<file path="src/rtl/memory_stage_lsu.sv">
// memory_stage_lsu
//   Memory stage of an in-order pipeline with a req/gnt/rvalid data bus.
//   Holds the E->M and M->W pipeline registers and sequences each aligned
//   load/store through the bus, stalling the front of the pipe meanwhile.
//
// Ports
//   clk, rst_n                 clock, asynchronous active-low reset
//   *E inputs                  execute-stage results captured into M
//   dmem_req/we/addr/wdata/be  bus request, held stable until dmem_gnt
//   dmem_gnt/rvalid/rdata      bus grant and load response
//   StallM                     freezes F/D/E and the M register
//   ALUResultM, RdM, RegWriteM forwarding taps from M
//   misaligned_err             one-cycle flag for a misaligned half/word op
//   *W outputs                 M->W register contents
module memory_stage_lsu #(
    parameter int word_width = 32
) (
    input  logic                  clk,
    input  logic                  rst_n,
    input  logic                  RegWriteE,
    input  logic [1:0]            ResultSrcE,
    input  logic [1:0]            MemWriteE,
    input  logic [2:0]            LoadSizeE,
    input  logic [4:0]            RdE,
    input  logic [word_width-1:0] ALUResultE,
    input  logic [word_width-1:0] WriteDataE,
    input  logic [word_width-1:0] PCPlus4E,
    output logic                  dmem_req,
    output logic                  dmem_we,
    output logic [word_width-1:0] dmem_addr,
    output logic [word_width-1:0] dmem_wdata,
    output logic [3:0]            dmem_be,
    input  logic                  dmem_gnt,
    input  logic                  dmem_rvalid,
    input  logic [word_width-1:0] dmem_rdata,
    output logic                  StallM,
    output logic [word_width-1:0] ALUResultM,
    output logic [4:0]            RdM,
    output logic                  RegWriteM,
    output logic                  misaligned_err,
    output logic                  RegWriteW,
    output logic [1:0]            ResultSrcW,
    output logic [4:0]            RdW,
    output logic [word_width-1:0] ALUResultW,
    output logic [word_width-1:0] ReadDataW,
    output logic [word_width-1:0] PCPlus4W
);

    typedef enum logic [1:0] {IDLE = 2'd0, REQ = 2'd1, RESP = 2'd2} state_t;

    state_t state_q, state_d;

    logic                  regwrite_m_q;
    logic [1:0]            resultsrc_m_q;
    logic [1:0]            memwrite_m_q;
    logic [2:0]            loadsize_m_q;
    logic [4:0]            rd_m_q;
    logic [word_width-1:0] aluresult_m_q;
    logic [word_width-1:0] writedata_m_q;
    logic [word_width-1:0] pcplus4_m_q;

    logic                  regwrite_w_q;
    logic [1:0]            resultsrc_w_q;
    logic [4:0]            rd_w_q;
    logic [word_width-1:0] aluresult_w_q;
    logic [word_width-1:0] readdata_w_q;
    logic [word_width-1:0] pcplus4_w_q;

    logic       is_store, is_load, is_mem, misaligned, aligned_mem, complete;
    logic [1:0] size_m;   // 00 byte, 01 half, 10 word
    logic [1:0] byte_off;

    // Picks the addressed lane out of the bus word and extends it.
    function automatic logic [31:0] load_extend(input logic [31:0] rdata,
                                                input logic [1:0]  lane,
                                                input logic [2:0]  funct3);
        logic [7:0]  b;
        logic [15:0] h;
        logic [31:0] r;
        case (lane)
            2'd0:    b = rdata[7:0];
            2'd1:    b = rdata[15:8];
            2'd2:    b = rdata[23:16];
            default: b = rdata[31:24];
        endcase
        h = lane[1] ? rdata[31:16] : rdata[15:0];
        case (funct3[1:0])
            2'b00:   r = funct3[2] ? {24'b0, b} : {{24{b[7]}}, b};
            2'b01:   r = funct3[2] ? {16'b0, h} : {{16{h[15]}}, h};
            default: r = rdata;
        endcase
        return r;
    endfunction

    // Replicates store data across every lane it could land in.
    function automatic logic [31:0] store_replicate(input logic [31:0] wd,
                                                    input logic [1:0]  size);
        logic [31:0] r;
        case (size)
            2'b00:   r = {4{wd[7:0]}};
            2'b01:   r = {2{wd[15:0]}};
            default: r = wd;
        endcase
        return r;
    endfunction

    // Decode of the op currently held in M; a store wins if both are flagged.
    always_comb begin
        is_store = (memwrite_m_q != 2'b00);
        is_load  = !is_store && (resultsrc_m_q == 2'b01);
        is_mem   = is_store || is_load;
        size_m   = is_store ? (memwrite_m_q - 2'd1) : loadsize_m_q[1:0];
        byte_off = aluresult_m_q[1:0];
        case (size_m)
            2'b01:   misaligned = is_mem && byte_off[0];
            2'b10:   misaligned = is_mem && (byte_off != 2'b00);
            default: misaligned = 1'b0;
        endcase
        aligned_mem = is_mem && !misaligned;
    end

    // FSM: state register
    always_ff @(posedge clk or negedge rst_n) begin
        if (!rst_n) state_q <= IDLE;
        else        state_q <= state_d;
    end

    // FSM: next state. rvalid is only looked at once the grant has been seen.
    always_comb begin
        state_d = state_q;
        case (state_q)
            IDLE, REQ: begin
                if (aligned_mem && dmem_gnt) state_d = is_load ? RESP : IDLE;
                else if (aligned_mem)        state_d = REQ;
                else                         state_d = IDLE;
            end
            RESP:    if (dmem_rvalid) state_d = IDLE;
            default: state_d = IDLE;
        endcase
    end

    // FSM: outputs. The request goes out in the very cycle the op lands in M.
    always_comb begin
        dmem_req = 1'b0;
        complete = 1'b0;
        case (state_q)
            IDLE, REQ: begin
                dmem_req = aligned_mem;
                complete = aligned_mem && is_store && dmem_gnt;
            end
            RESP:    complete = aligned_mem && dmem_rvalid;
            default: ;
        endcase
        StallM = aligned_mem && !complete;
    end

    always_comb begin
        dmem_we    = dmem_req && is_store;
        dmem_addr  = {aluresult_m_q[31:2], 2'b00};
        dmem_wdata = store_replicate(writedata_m_q, size_m);
        dmem_be    = 4'b0000;
        if (dmem_req) begin
            case (size_m)
                2'b00:   dmem_be = 4'b0001 << byte_off;
                2'b01:   dmem_be = 4'b0011 << byte_off;
                default: dmem_be = 4'b1111;
            endcase
        end
    end

    // E -> M register
    always_ff @(posedge clk or negedge rst_n) begin
        if (!rst_n) begin
            regwrite_m_q  <= 1'b0;
            resultsrc_m_q <= 2'b00;
            memwrite_m_q  <= 2'b00;
            loadsize_m_q  <= 3'b000;
            rd_m_q        <= 5'd0;
            aluresult_m_q <= '0;
            writedata_m_q <= '0;
            pcplus4_m_q   <= '0;
        end else if (!StallM) begin
            regwrite_m_q  <= RegWriteE;
            resultsrc_m_q <= ResultSrcE;
            memwrite_m_q  <= MemWriteE;
            loadsize_m_q  <= LoadSizeE;
            rd_m_q        <= RdE;
            aluresult_m_q <= ALUResultE;
            writedata_m_q <= WriteDataE;
            pcplus4_m_q   <= PCPlus4E;
        end
    end

    // M -> W register; a stalled edge injects a bubble, a misaligned op retires without writing.
    always_ff @(posedge clk or negedge rst_n) begin
        if (!rst_n) begin
            regwrite_w_q  <= 1'b0;
            resultsrc_w_q <= 2'b00;
            rd_w_q        <= 5'd0;
            aluresult_w_q <= '0;
            readdata_w_q  <= '0;
            pcplus4_w_q   <= '0;
        end else if (StallM) begin
            regwrite_w_q  <= 1'b0;
            resultsrc_w_q <= 2'b00;
            rd_w_q        <= 5'd0;
        end else begin
            regwrite_w_q  <= regwrite_m_q && !misaligned;
            resultsrc_w_q <= resultsrc_m_q;
            rd_w_q        <= rd_m_q;
            aluresult_w_q <= aluresult_m_q;
            readdata_w_q  <= load_extend(dmem_rdata, byte_off, loadsize_m_q);
            pcplus4_w_q   <= pcplus4_m_q;
        end
    end

    assign ALUResultM     = aluresult_m_q;
    assign RdM            = rd_m_q;
    assign RegWriteM      = regwrite_m_q;
    assign misaligned_err = misaligned;
    assign RegWriteW      = regwrite_w_q;
    assign ResultSrcW     = resultsrc_w_q;
    assign RdW            = rd_w_q;
    assign ALUResultW     = aluresult_w_q;
    assign ReadDataW      = readdata_w_q;
    assign PCPlus4W       = pcplus4_w_q;

endmodule

</file>
<file path="config.mk">
export PLATFORM = asap7
export DESIGN_NAME = memory_stage_lsu
export DESIGN_NICKNAME = d
export VERILOG_FILES = /design/src/rtl/memory_stage_lsu.sv
export SDC_FILE = /design/constraint.sdc
export NUM_CORES = 1
export LEC_CHECK = 0
export BUFFER_PORTS_ARGS = -buffer_cell BUFx3_ASAP7_75t_R
export CAP_MARGIN = 40
export CORE_UTILIZATION = 45
export CORNER = WC
export CTS_CLUSTER_SIZE = 14
export DETAILED_ROUTE_END_ITERATION = 10
export PLACE_DENSITY = 0.77
export RECOVER_POWER = 100
export SLEW_MARGIN = 20
export SYNTH_ARGS = -nofsm -noshare
export SYNTH_HDL_FRONTEND = slang
export SYNTH_SLANG_ARGS = --single-unit
</file>
<file path="constraint.sdc">
# times in ps, capacitances in fF
create_clock -name clk -period 663 [get_ports clk]
set_clock_uncertainty 10 [all_clocks]
set_input_delay 132.6 -clock clk [delete_from_list [all_inputs] [get_ports clk]]
set_output_delay 132.6 -clock clk [all_outputs]
set_load 1 [all_outputs]
</file>
* Word level (Yosys, flattened, before mapping)
Cells that the tools add are included.
** Operators by class
- $add $sub $neg :: 1
- Equality and inequality tests :: 9
- Shifts and indexed selects :: 2
- Mux-type cells :: 20
- Reductions and logical operators :: 22
** Operator list (number)
- $pmux 32 s2 :: 2
- $mux 32 :: 2
- $pmux 8 s3 :: 1
- $mux 16 :: 1
- $logic_and 1x1->1 :: 11
- $eq 2x1->1 const B :: 5
- $mux 2 :: 5
- $logic_not 2->1 :: 4
- $pmux 4 s2 :: 1
- $eq 2x2->1 const B :: 3
- $mux 5 :: 1
- $mux 4 :: 1
- $pmux 1 s2 :: 2
- $pmux 2 s2 :: 1
- $reduce_bool 2->1 :: 2
- $shl 1x2->4 const A :: 1
- $shl 2x2->4 const A :: 1
- $logic_not 1->1 :: 3
- $mux 1 :: 3
- $ne 2x2->1 const B :: 1
- $reduce_or 2->1 :: 1
- $sub 2x1->2 const B :: 1
- $logic_or 1x1->1 :: 1
** Storage, ports and cells
- Bits in registers :: 215
- Bits of input ports :: 145
- Output and inout bits :: 214
- Logic and storage cells :: 69

* Depth between registers and ports, before layout
Gate-level depths: netlist of the first run.
- Depth after elaboration :: 14
- Depth in mapped cells :: 9
- Gate-level depth less buffers :: 6

* Worst setup path after synthesis of the first run
No wires, ideal clock.
- Path type :: register to output
- Start point :: reg memwrite_m_q[1]
- End point :: out dmem_be[1]
- Data arrival time :: 390.9 ps
- Slack :: 129.5 ps
- Stages on the path, launching flop included :: 8
- Path buffers :: 2
- Cells stage by stage :: DFFASRHQNx1 -> NAND2x2 -> OA31x2 -> OA22x2 -> BUFx3 -> AND3x1 -> BUFx3 -> OA21x2
** On the way
- Longest elaborated chain between the ends :: 10
- Elaborated cells on any way between the ends :: 17
** RTL lines
- start, declared :: RTL line 55 : logic [1:0] memwrite_m_q;
- start signal, assigned :: RTL line 185 : memwrite_m_q <= MemWriteE;
- parallel branches: the longest is 7 deep, another holds $sub 2x1->2
- $logic_and 1x1->1 * :: RTL line 119 : aligned_mem = is_mem && !misaligned;
- $mux 1 * :: RTL line 146 : case (state_q)
- net dmem_req :: RTL line 28 : output logic dmem_req,
- $mux 4 * :: RTL line 162 : if (dmem_req) begin
- end, declared :: RTL line 32 : output logic [3:0] dmem_be,
Mark *: on every way through the listed nets, which the timed path passes.

* Worst setup path after layout of the first run
- Start point :: reg memwrite_m_q[0]
- End point :: out dmem_be[1]
** On the way
- Longest elaborated chain between the ends :: 10
- Elaborated cells on any way between the ends :: 17
** RTL lines (RTL line)
- parallel branches: the longest is 9 deep, another holds $sub 2x1->2
- $mux 4 * :: 162
Every way passes the cells marked *.

==> reports/results.ini, run 1 <==
[outcome]
status = finished with violations
violations = slew limit, setup timing

[drt]
postRouteAntennaNets = 0
drtIter0Drc = 483
via_per_inst = 6.88
wl_per_cell_um = 2.20
drt-total-wl_um = 4240
dr_total_vias = 13300
drtPass1Iterations = 5
drc = 0

[worst_setup_path]
crit_family = compound AO/OA/AOI/OAI gates
slowest_delay_ps = 124
critPathKind = reg -> out
end_kind = primary output
crit_slowest_cell = DFFASRHQNx1
cp_max_fo = 6
r2r_setup_slack_ps = 68
path_cells = OR2x2, OA31x2, OA22x2, AND3x4, OA21x2, BUFx3
crit_buf_inv = 1
arrival_ps = 538
crit_path_start_kind = flip-flop
cp.required_ps = 520

[clock_tree]
cts_tree = built
path_clk_slew_ps = 24
numCtsBuffers = 26
clk_latency_ps = 143
clockBufferDepth = 3
cts_num_sinks = 215
h-tree-depth = 1
cts_root_buf = BUFx4

[synthesis]
netlist_top_cells_count = 227 x AO21x1, 217 x INVx1, 215 x DFFASRHQNx1
ys_seq_area_share_pct = 51.6
synthCells = 1157
ys_async_sr_fraction_pct = 100
yosys-top-cells-area = DFFASRHQNx1 52%, AO21x1 13%, AND3x1 7.9%
synth_area_um2 = 158
synth_area_per_cell_um2 = 0.137
ys_warn_count = 1
yosysMostFrequentCell = AO21x1
ys_ff_latch = 215
synthFlopType = DFFASRHQNx1
yosysTopAreaCell = DFFASRHQNx1
synth_top_area_share_pct = 51.6
synth_cell_types = 34

[timing]
setup_slack_ps = -17.9
fin_tns_setup_ps = -137
rsz0062_at_grt = yes
period_needed_ps = 681
fmax_ghz = 1.47
maxSlewHeadroom_pct = -54.7
setup_viol = 14
fin_crit_sh_pct = 103
drv_slew = 131
hold_viol_final = 0
worst_slew_pin_slew_ps = 495

[floorplan]
coreArea_um2 = 348
initial_core_util_pct = 45.4
chipWidth_um = 20.7
dieArea_um2 = 430
die-height_um = 20.7
rows = 69
io_pins = 359

[placement]
routabilityCongestion = 0.585
io_buffers = 356
dp_slack_ps = 71.9
dp_hpwl_um = 2920

[power]
pwr_density_cell_mw_per_mm2 = 11200
leakage_nw = 2070
vdd_drop_max_mv = 5.87

[cells_and_area]
finalCoreUtilization_pct = 61.1
areaGrowthSynthToFinish_pct = 34.6
antenna_cells = 0
drive_gt1_share_pct = 39.4
final_nets = 1917

[grt]
grt_overflow = 0
grt_max_degree = 102
track_usage_pct = 11.2
grt_pass1_wl_um = 6240
grt_pass1_vias = 11500

[hold_path]
worst_hold_path_type = in -> reg

[run]
drv_cap = 0

kinds of logic after synthesis:
kind of cell	synth area share, %
AO/OA/AOI/OAI	24.4
buffers and inverters	12.5
flip-flops	51.6
AND/OR/NAND/NOR	11.4
other	0.0553
XOR/XNOR	0.111
layer usage:
| layer | wire, um | GRT usage (%) | up-vias | part of all wire, % |
|---|---|---|---|---|
| M1 | - | - | 4786 | - |
| M2 | 1300 | 24.3 | 7060 | 31 |
| M3 | 2110 | 22.5 | 1156 | 50 |
| M4 | 613 | 4.46 | 259 | 14 |
| M5 | 223 | 4.09 | 4 | 5.3 |
| M6 | 0 | 0 | 0 | 0 |
| M7 | 0 | 0 | - | 0 |
layout make-up:
type | count | area, um2
flip-flops and latches | 215 | 81.5
repair buffers | 504 | 44.0
well taps | 138 | 4.02
fillers | 1725 | 135
clock inverters | 2 | 0.146
clock buffers | 45 | 6.82
tie cells | 217 | 9.49
inverters | 218 | 9.58
multi-input cells | 590 | 57.3
stage by stage:
stage                     hold WS, ps  area (um2)  power, mW  cells
final                            12.2         213       2.38   1929
after global routing           0.0697         213       2.47   1929
after CTS                       0.783         204       2.34   1817
after detailed placement         94.3         195       2.04   1754
after global placement           94.7         195       2.03   1754
after floorplan                  90.0         167       1.71   1372
where the power goes:
group	internal (mW)	switching (mW)	total [mW]
Sequential	0.556	0.0598	0.616
Combinational	0.791	0.717	1.51
Clock	0.151	0.107	0.258
placed cells by master, fill, tap and decap left out, types with 22 or more instances in the layout:
master	n
AND3x1	141
INVx1	216
AO221x1	22
AO21x1	226
BUFx8	30
TIEHIx1	215
DFFASRHQNx1	215
BUFx3	356
BUFx2	138
OA21x2	104
worst paths after layout:
kind                                       from              end  depth (start not counted)
max in group asynchronous                 rst_n  pcplus4_m_q[24]                          4
worst max register to register  memwrite_m_q[0]     PCPlus4W[22]                         10
worst min-delay path               PCPlus4E[24]  pcplus4_m_q[24]                          2
worst max-delay path            memwrite_m_q[0]       dmem_be[1]                          6
worst min register to register           RdM[4]           RdW[4]                          2
min in group asynchronous                 rst_n  pcplus4_m_q[15]                          3
flip-flops by register name (all words and copies together) (netlist names):
| signal | flops |
|---|---|
| ReadDataW | 32 |
| ResultSrcW | 2 |
| pcplus4_m_q | 32 |
| ALUResultM | 32 |
| resultsrc_m_q | 2 |
| PCPlus4W | 32 |
| memwrite_m_q | 2 |
| state_q | 2 |
| loadsize_m_q | 3 |
| ALUResultW | 32 |
| RegWriteM | 1 |
| writedata_m_q | 32 |
| RdW | 5 |
| RegWriteW | 1 |
| RdM | 5 |
timing repair:
action | in CTS | in global routing
cloned | 4 | 0
setup buffers | 11 | 4
pin swaps | 10 | 5
resized for setup | 24 | 2
hold buffers | 1 | 105
endpoints found under the hold margin | 71 | 105
endpoints found under the setup margin | 31 | 31
Power figures use the tool's default switching activity.
==> run 2: changes to the inputs <==
--- a/config.mk
+++ b/config.mk
@@ -15,3 +15,2 @@
 export RECOVER_POWER = 100
-export SLEW_MARGIN = 20
 export SYNTH_ARGS = -nofsm -noshare
==> constraint.sdc (replaced) <==
# times in ps, capacitances in fF
create_clock -name clk -period 663 [get_ports clk]
set_clock_uncertainty 10 [all_clocks]
set_input_delay 66.3 -clock clk [delete_from_list [all_inputs] [get_ports clk]]
set_output_delay 66.3 -clock clk [all_outputs]
set_load 1 [all_outputs]
==> reports/results.ini, run 2 (synthesis results as in run 1) <==
[outcome]
status = finished with violations
violations = slew limit

[worst_setup_path]
timing.rr.end = pcplus4_m_q[11]
crit_path_start_kind = flip-flop
crit_slowest_cell = BUFx3
cp.required_ps = 763
reg2regPathDepth = 7
arrival_ps = 745
critPathKind = reg -> reg
cp_max_fo = 90
end_kind = flip-flop
reg2reg_from = memwrite_m_q[0]
r2r_setup_slack_ps = 18
slowest_delay_ps = 139
path_cells = NAND2x2, OA31x2, OA22x2, BUFx3, AND3x1, AO21x1, BUFx2

[timing]
worst_slew_pin_slew_ps = 635
maxSlewHeadroom_pct = -98.4
fmax_ghz = 1.55
setup_viol = 0
period_needed_ps = 645
whs_ps = 10.2
fin_tns_setup_ps = 0
fin_crit_sh_pct = 97.3
rsz0062_at_grt = no
hold_viol_final = 0
drv_slew = 364

[drt]
dr_total_vias = 14700
via_per_inst = 6.71
postRouteAntennaNets = 0
drtIter0Drc = 576
wl_m3_um = 2380
drt-total-wl_um = 4590
wl_per_cell_um = 2.10
wl_m2_um = 1370
drc = 0
wl_m4_um = 625
drtPass1Iterations = 5

[clock_tree]
cts_root_buf = BUFx4
path_clk_slew_ps = 23
clockBufferDepth = 3
cts_tree = built
clk_latency_ps = 143
cts_num_sinks = 215
h-tree-depth = 1
numCtsBuffers = 27

[cells_and_area]
final_nets = 2177
multi_input_area_um2 = 56.8
ff_latch_area_um2 = 81.5
drive_gt1_share_pct = 46.8
antenna_cells = 0
finalCoreUtilization_pct = 65.0
mostFrequentLayoutCells = 618 x BUFx2, 227 x AO21x1, 216 x INVx1, 215 x DFFASRHQNx1, 215 x TIEHIx1
stdcell_count = 2186
areaGrowthSynthToFinish_pct = 43.2
n_fill_cell = 1738
final_common_cell = BUFx2

[grt]
busiest_layer = M3
grt_pass1_wl_um = 7020
grt_pass1_vias = 13700
use_m4_pct = 3.50
grt_use_m3_pct = 26.8
grt_overflow = 0
grt_max_degree = 108
grt_use_m2_pct = 26.7
track_usage_pct = 12.4

[placement]
routabilityCongestion = 0.577
io_buffers = 356
dp_hpwl_um = 2930
place_inst = 1753

[run]
drv_cap = 0

[hold_path]
hold-path-endpoint = ReadDataW[18]
worst_hold_path_type = in -> reg
worstHoldStart = dmem_rdata[18]
holdPathStages = 4

[floorplan]
die-height_um = 20.7
rows = 69
initial_core_util_pct = 45.4
coreArea_um2 = 348
chipWidth_um = 20.7
dieArea_um2 = 430
io_pins = 359

[power]
leakage_nw = 2160
vdd_drop_max_mv = 5.09
pwr_density_cell_mw_per_mm2 = 10700

[run 2: changes by cell type in the layout (fill, tap and decap cells not counted), sizes merged]
cell	before	now
BUF	549	809
OA21	104	103
INV	220	218
[run 2: final cells by class]
cell class / instances / share of cell area, %
flip-flops and latches: 215 / 36.0
repair buffers: 764 / 25.8
multi-input cells: 589 / 25.1
inverters: 218 / 4.23
tie cells: 217 / 4.19
clock buffers: 45 / 2.85
well taps: 138 / 1.78
[run 2: critical path: cells and delay by family, from the launching register on]
family,cells,cell delay (ps)
compound gates,3,124
simple gates,2,135
buf+inv,2,166
flops,1,122
[run 2: metrics by stage]
step                      setup slack [ps]  power [mW]  area, um2
final                                 17.7        2.42        226
after global routing                  6.21        2.50        226
after CTS                           0.0539        2.45        228
after detailed placement               123        2.05        195
after global placement                 126        2.03        195
after floorplan                        196        1.71        167
[run 2: what timing repair did]
item,4_1_cts,5_1_grt
setup buffers,3,7
gates cloned,1,0
hold endpoints to repair,219,16
hold buffers,361,16
pin swaps,0,2
setup endpoints to repair,18,21
[run 2: worst max-delay path by stage]
stage               startpoint         endpoint  slack, ps  cells past startpoint
5_1_grt        memwrite_m_q[0]           StallM          6                      8
4_1_cts        memwrite_m_q[0]          dmem_we       0.05                      6
3_5_place_dp   memwrite_m_q[1]    ReadDataW[15]        123                      6
6_report       memwrite_m_q[0]  pcplus4_m_q[11]         18                      7
3_3_place_gp   memwrite_m_q[1]     ReadDataW[2]        126                      6
2_1_floorplan  memwrite_m_q[1]       dmem_be[1]        196                      7
[run 2: layer usage]
metal / part of all wire (%) / up-vias
M7: 0 / -
M3: 52 / 1340
M2: 30 / 7756
M5: 4.6 / 0
M6: 0 / 0
M4: 14 / 268
M1: - / 5301
[run 2: where the power goes]
part	switching, mW	internal (mW)	leakage (nW)
Clock	0.105	0.140	116
Combinational	0.747	0.804	1520
Sequential	0.0607	0.557	521
==> run 3: changes to the inputs <==
- ABC_AREA: default -> 1
- CORE_UTILIZATION: 45 -> 56
- PLACE_DENSITY: 0.77 -> 0.89
==> reports/results.ini, run 3 <==
[worst_setup_path]
r2r_setup_slack_ps = 29
critPathKind = reg -> out
timing.critical_path.mode_cell = BUFx3
end_kind = primary output
crit_slowest_cell = DFFASRHQNx1
cp.required_ps = 587
path_cells = BUFx3, AND2x4, AOI211x1, BUFx2, NAND2x2, NAND3x2, NOR2x2, BUFx3
crit_path_start_kind = flip-flop
arrival_ps = 568
cp_max_fo = 9
slowest_delay_ps = 110

[synthesis]
synth_area_um2 = 200
ys_ff_latch = 215
ys_seq_area_share_pct = 40.8
ys_async_sr_fraction_pct = 100
ys_warn_count = 1
yosysTopAreaCell = DFFASRHQNx1
synth_area_per_cell_um2 = 0.142
netlist_top_cells_count = 252 x NAND2x1, 226 x INVx1, 223 x NAND3x1
synthFlopType = DFFASRHQNx1
synth_cell_types = 29
synth_top_area_share_pct = 40.8
synthCells = 1403
yosysMostFrequentCell = NAND2x1
yosys-top-cells-area = DFFASRHQNx1 41%, NAND3x1 18%, OAI21x1 12%

[cells_and_area]
final_nets = 2524
antenna_cells = 0
drive_gt1_share_pct = 39.9
stdcell_count = 2539
finalCoreUtilization_pct = 78.8
mostFrequentLayoutCells = 682 x BUFx2, 251 x NAND2x1, 225 x INVx1, 223 x NAND3x1
stdcell_area_um2 = 277
areaGrowthSynthToFinish_pct = 38.5
final_common_cell = BUFx2

[drt]
wl_m2_um = 1600
postRouteAntennaNets = 0
via_per_inst = 6.81
drc = 0
drtIter0Drc = 472
drtPass1Iterations = 8
drt-total-wl_um = 5940
wl_per_cell_um = 2.34
dr_total_vias = 17300
wl_m3_um = 3190
wl_m4_um = 847

[timing]
whs_ps = 6.72
fin_crit_sh_pct = 97.2
setup_viol = 0
drv_slew = 255
period_needed_ps = 645
maxSlewHeadroom_pct = -90.9
hold_viol_final = 0
worst_slew_pin_slew_ps = 611
fmax_ghz = 1.55

[placement]
routabilityCongestion = 0.611
place_inst = 2000
io_buffers = 356
dp_hpwl_um = 3390
placed_cell_area_um2 = 236

[grt]
grt_pass1_wl_um = 8790
grt_pass1_vias = 16300
grt_max_degree = 86
track_usage_pct = 15.7
grt_overflow = 0

[run]
drv_cap = 0

[power]
pwr_density_cell_mw_per_mm2 = 10300
vdd_drop_max_mv = 5.21
power_mw = 2.84
leakage_nw = 2430

[outcome]
violations = slew limit
status = finished with violations

[floorplan]
io_pins = 359
die-height_um = 20.9
coreArea_um2 = 351
chipWidth_um = 20.9
rows = 69
dieArea_um2 = 436
initial_core_util_pct = 56.9

[clock_tree]
path_clk_slew_ps = 24
numCtsBuffers = 28
clk_latency_ps = 150
clockBufferDepth = 3
cts_root_buf = BUFx4
cts_num_sinks = 215
h-tree-depth = 1
cts_tree = built

[hold_path]
worst_hold_path_type = in -> reg

-- run 3: cell count changes in the layout (fill, tap and decap cells not counted), sizes merged, moves of 13 or more --
| cell | delta |
|---|---|
| AO21 | -194 |
| NAND3 | +219 |
| AOI22 | +13 |
| AO221 | -14 |
| NAND2 | +234 |
| OAI21 | +209 |
| AND3 | -140 |
| INV | +13 |
| NOR2 | +29 |
| BUF | +119 |
| OA21 | -100 |
-- run 3: report_power, final --
group | switching (mW) | internal [mW] | total (mW)
clock | 0.116 | 0.177 | 0.293
sequential | 0.0634 | 0.539 | 0.603
combinational | 1.20 | 0.740 | 1.95
total | 1.38 | 1.46 | 2.84
-- run 3: final timing paths --
kind	start	end	depth (start not counted)
min in group asynchronous	rst_n	PCPlus4W[26]	5
hold reg to reg	resultsrc_m_q[1]	ResultSrcW[1]	1
hold / removal	PCPlus4E[28]	pcplus4_m_q[28]	6
max in group asynchronous	rst_n	ALUResultW[17]	5
setup reg to reg	memwrite_m_q[1]	ALUResultM[28]	11
setup / recovery	memwrite_m_q[1]	StallM	8
-- run 3: layout make-up --
type / count / area, um2
clock buffers: 50 / 7.90
clock inverters: 2 / 0.175
fillers: 1507 / 74.4
inverters: 229 / 10.1
multi-input cells: 810 / 95.7
flip-flops and latches: 215 / 81.5
well taps: 138 / 4.02
tie cells: 217 / 9.49
repair buffers: 878 / 67.8
-- run 3: cell families after synthesis --
family | share of synthesized area [%]
simple gates | 31.7
flops | 40.8
other cells | 0.0438
compound gates | 16.2
buf+inv | 11.3
-- run 3: worst max-delay path, delay by kind of cell, from the launching register on --
kind            cells  cell delay (ps)
compound gates      1               31
simple gates        4              150
flops               1              110
buf+inv             3              128
-- run 3: repair_timing --
item,CTS,global route
pin swaps,2,1
hold endpoints to repair,203,46
hold buffers,413,56
setup buffers,8,10
setup endpoints to repair,23,15
cloned,0,0
-- run 3: per-stage QoR --
step           setup TNS [ps]  setup slack (ps)
5_1_grt                 -3.78             -3.78
4_1_cts                     0              1.87
6_report                    0              18.4
2_1_floorplan               0               174
3_5_place_dp                0              55.9
3_3_place_gp                0              63.8
-- run 3: metal layers --
layer	GRT usage, %	part of all wire (%)	up-vias
M1	-	-	6128
M2	31.5	27	9211
M3	35.0	54	1641
M4	5.41	14	312
M5	4.25	4.9	4
M6	0	0	4
M7	0.169	0.17	-
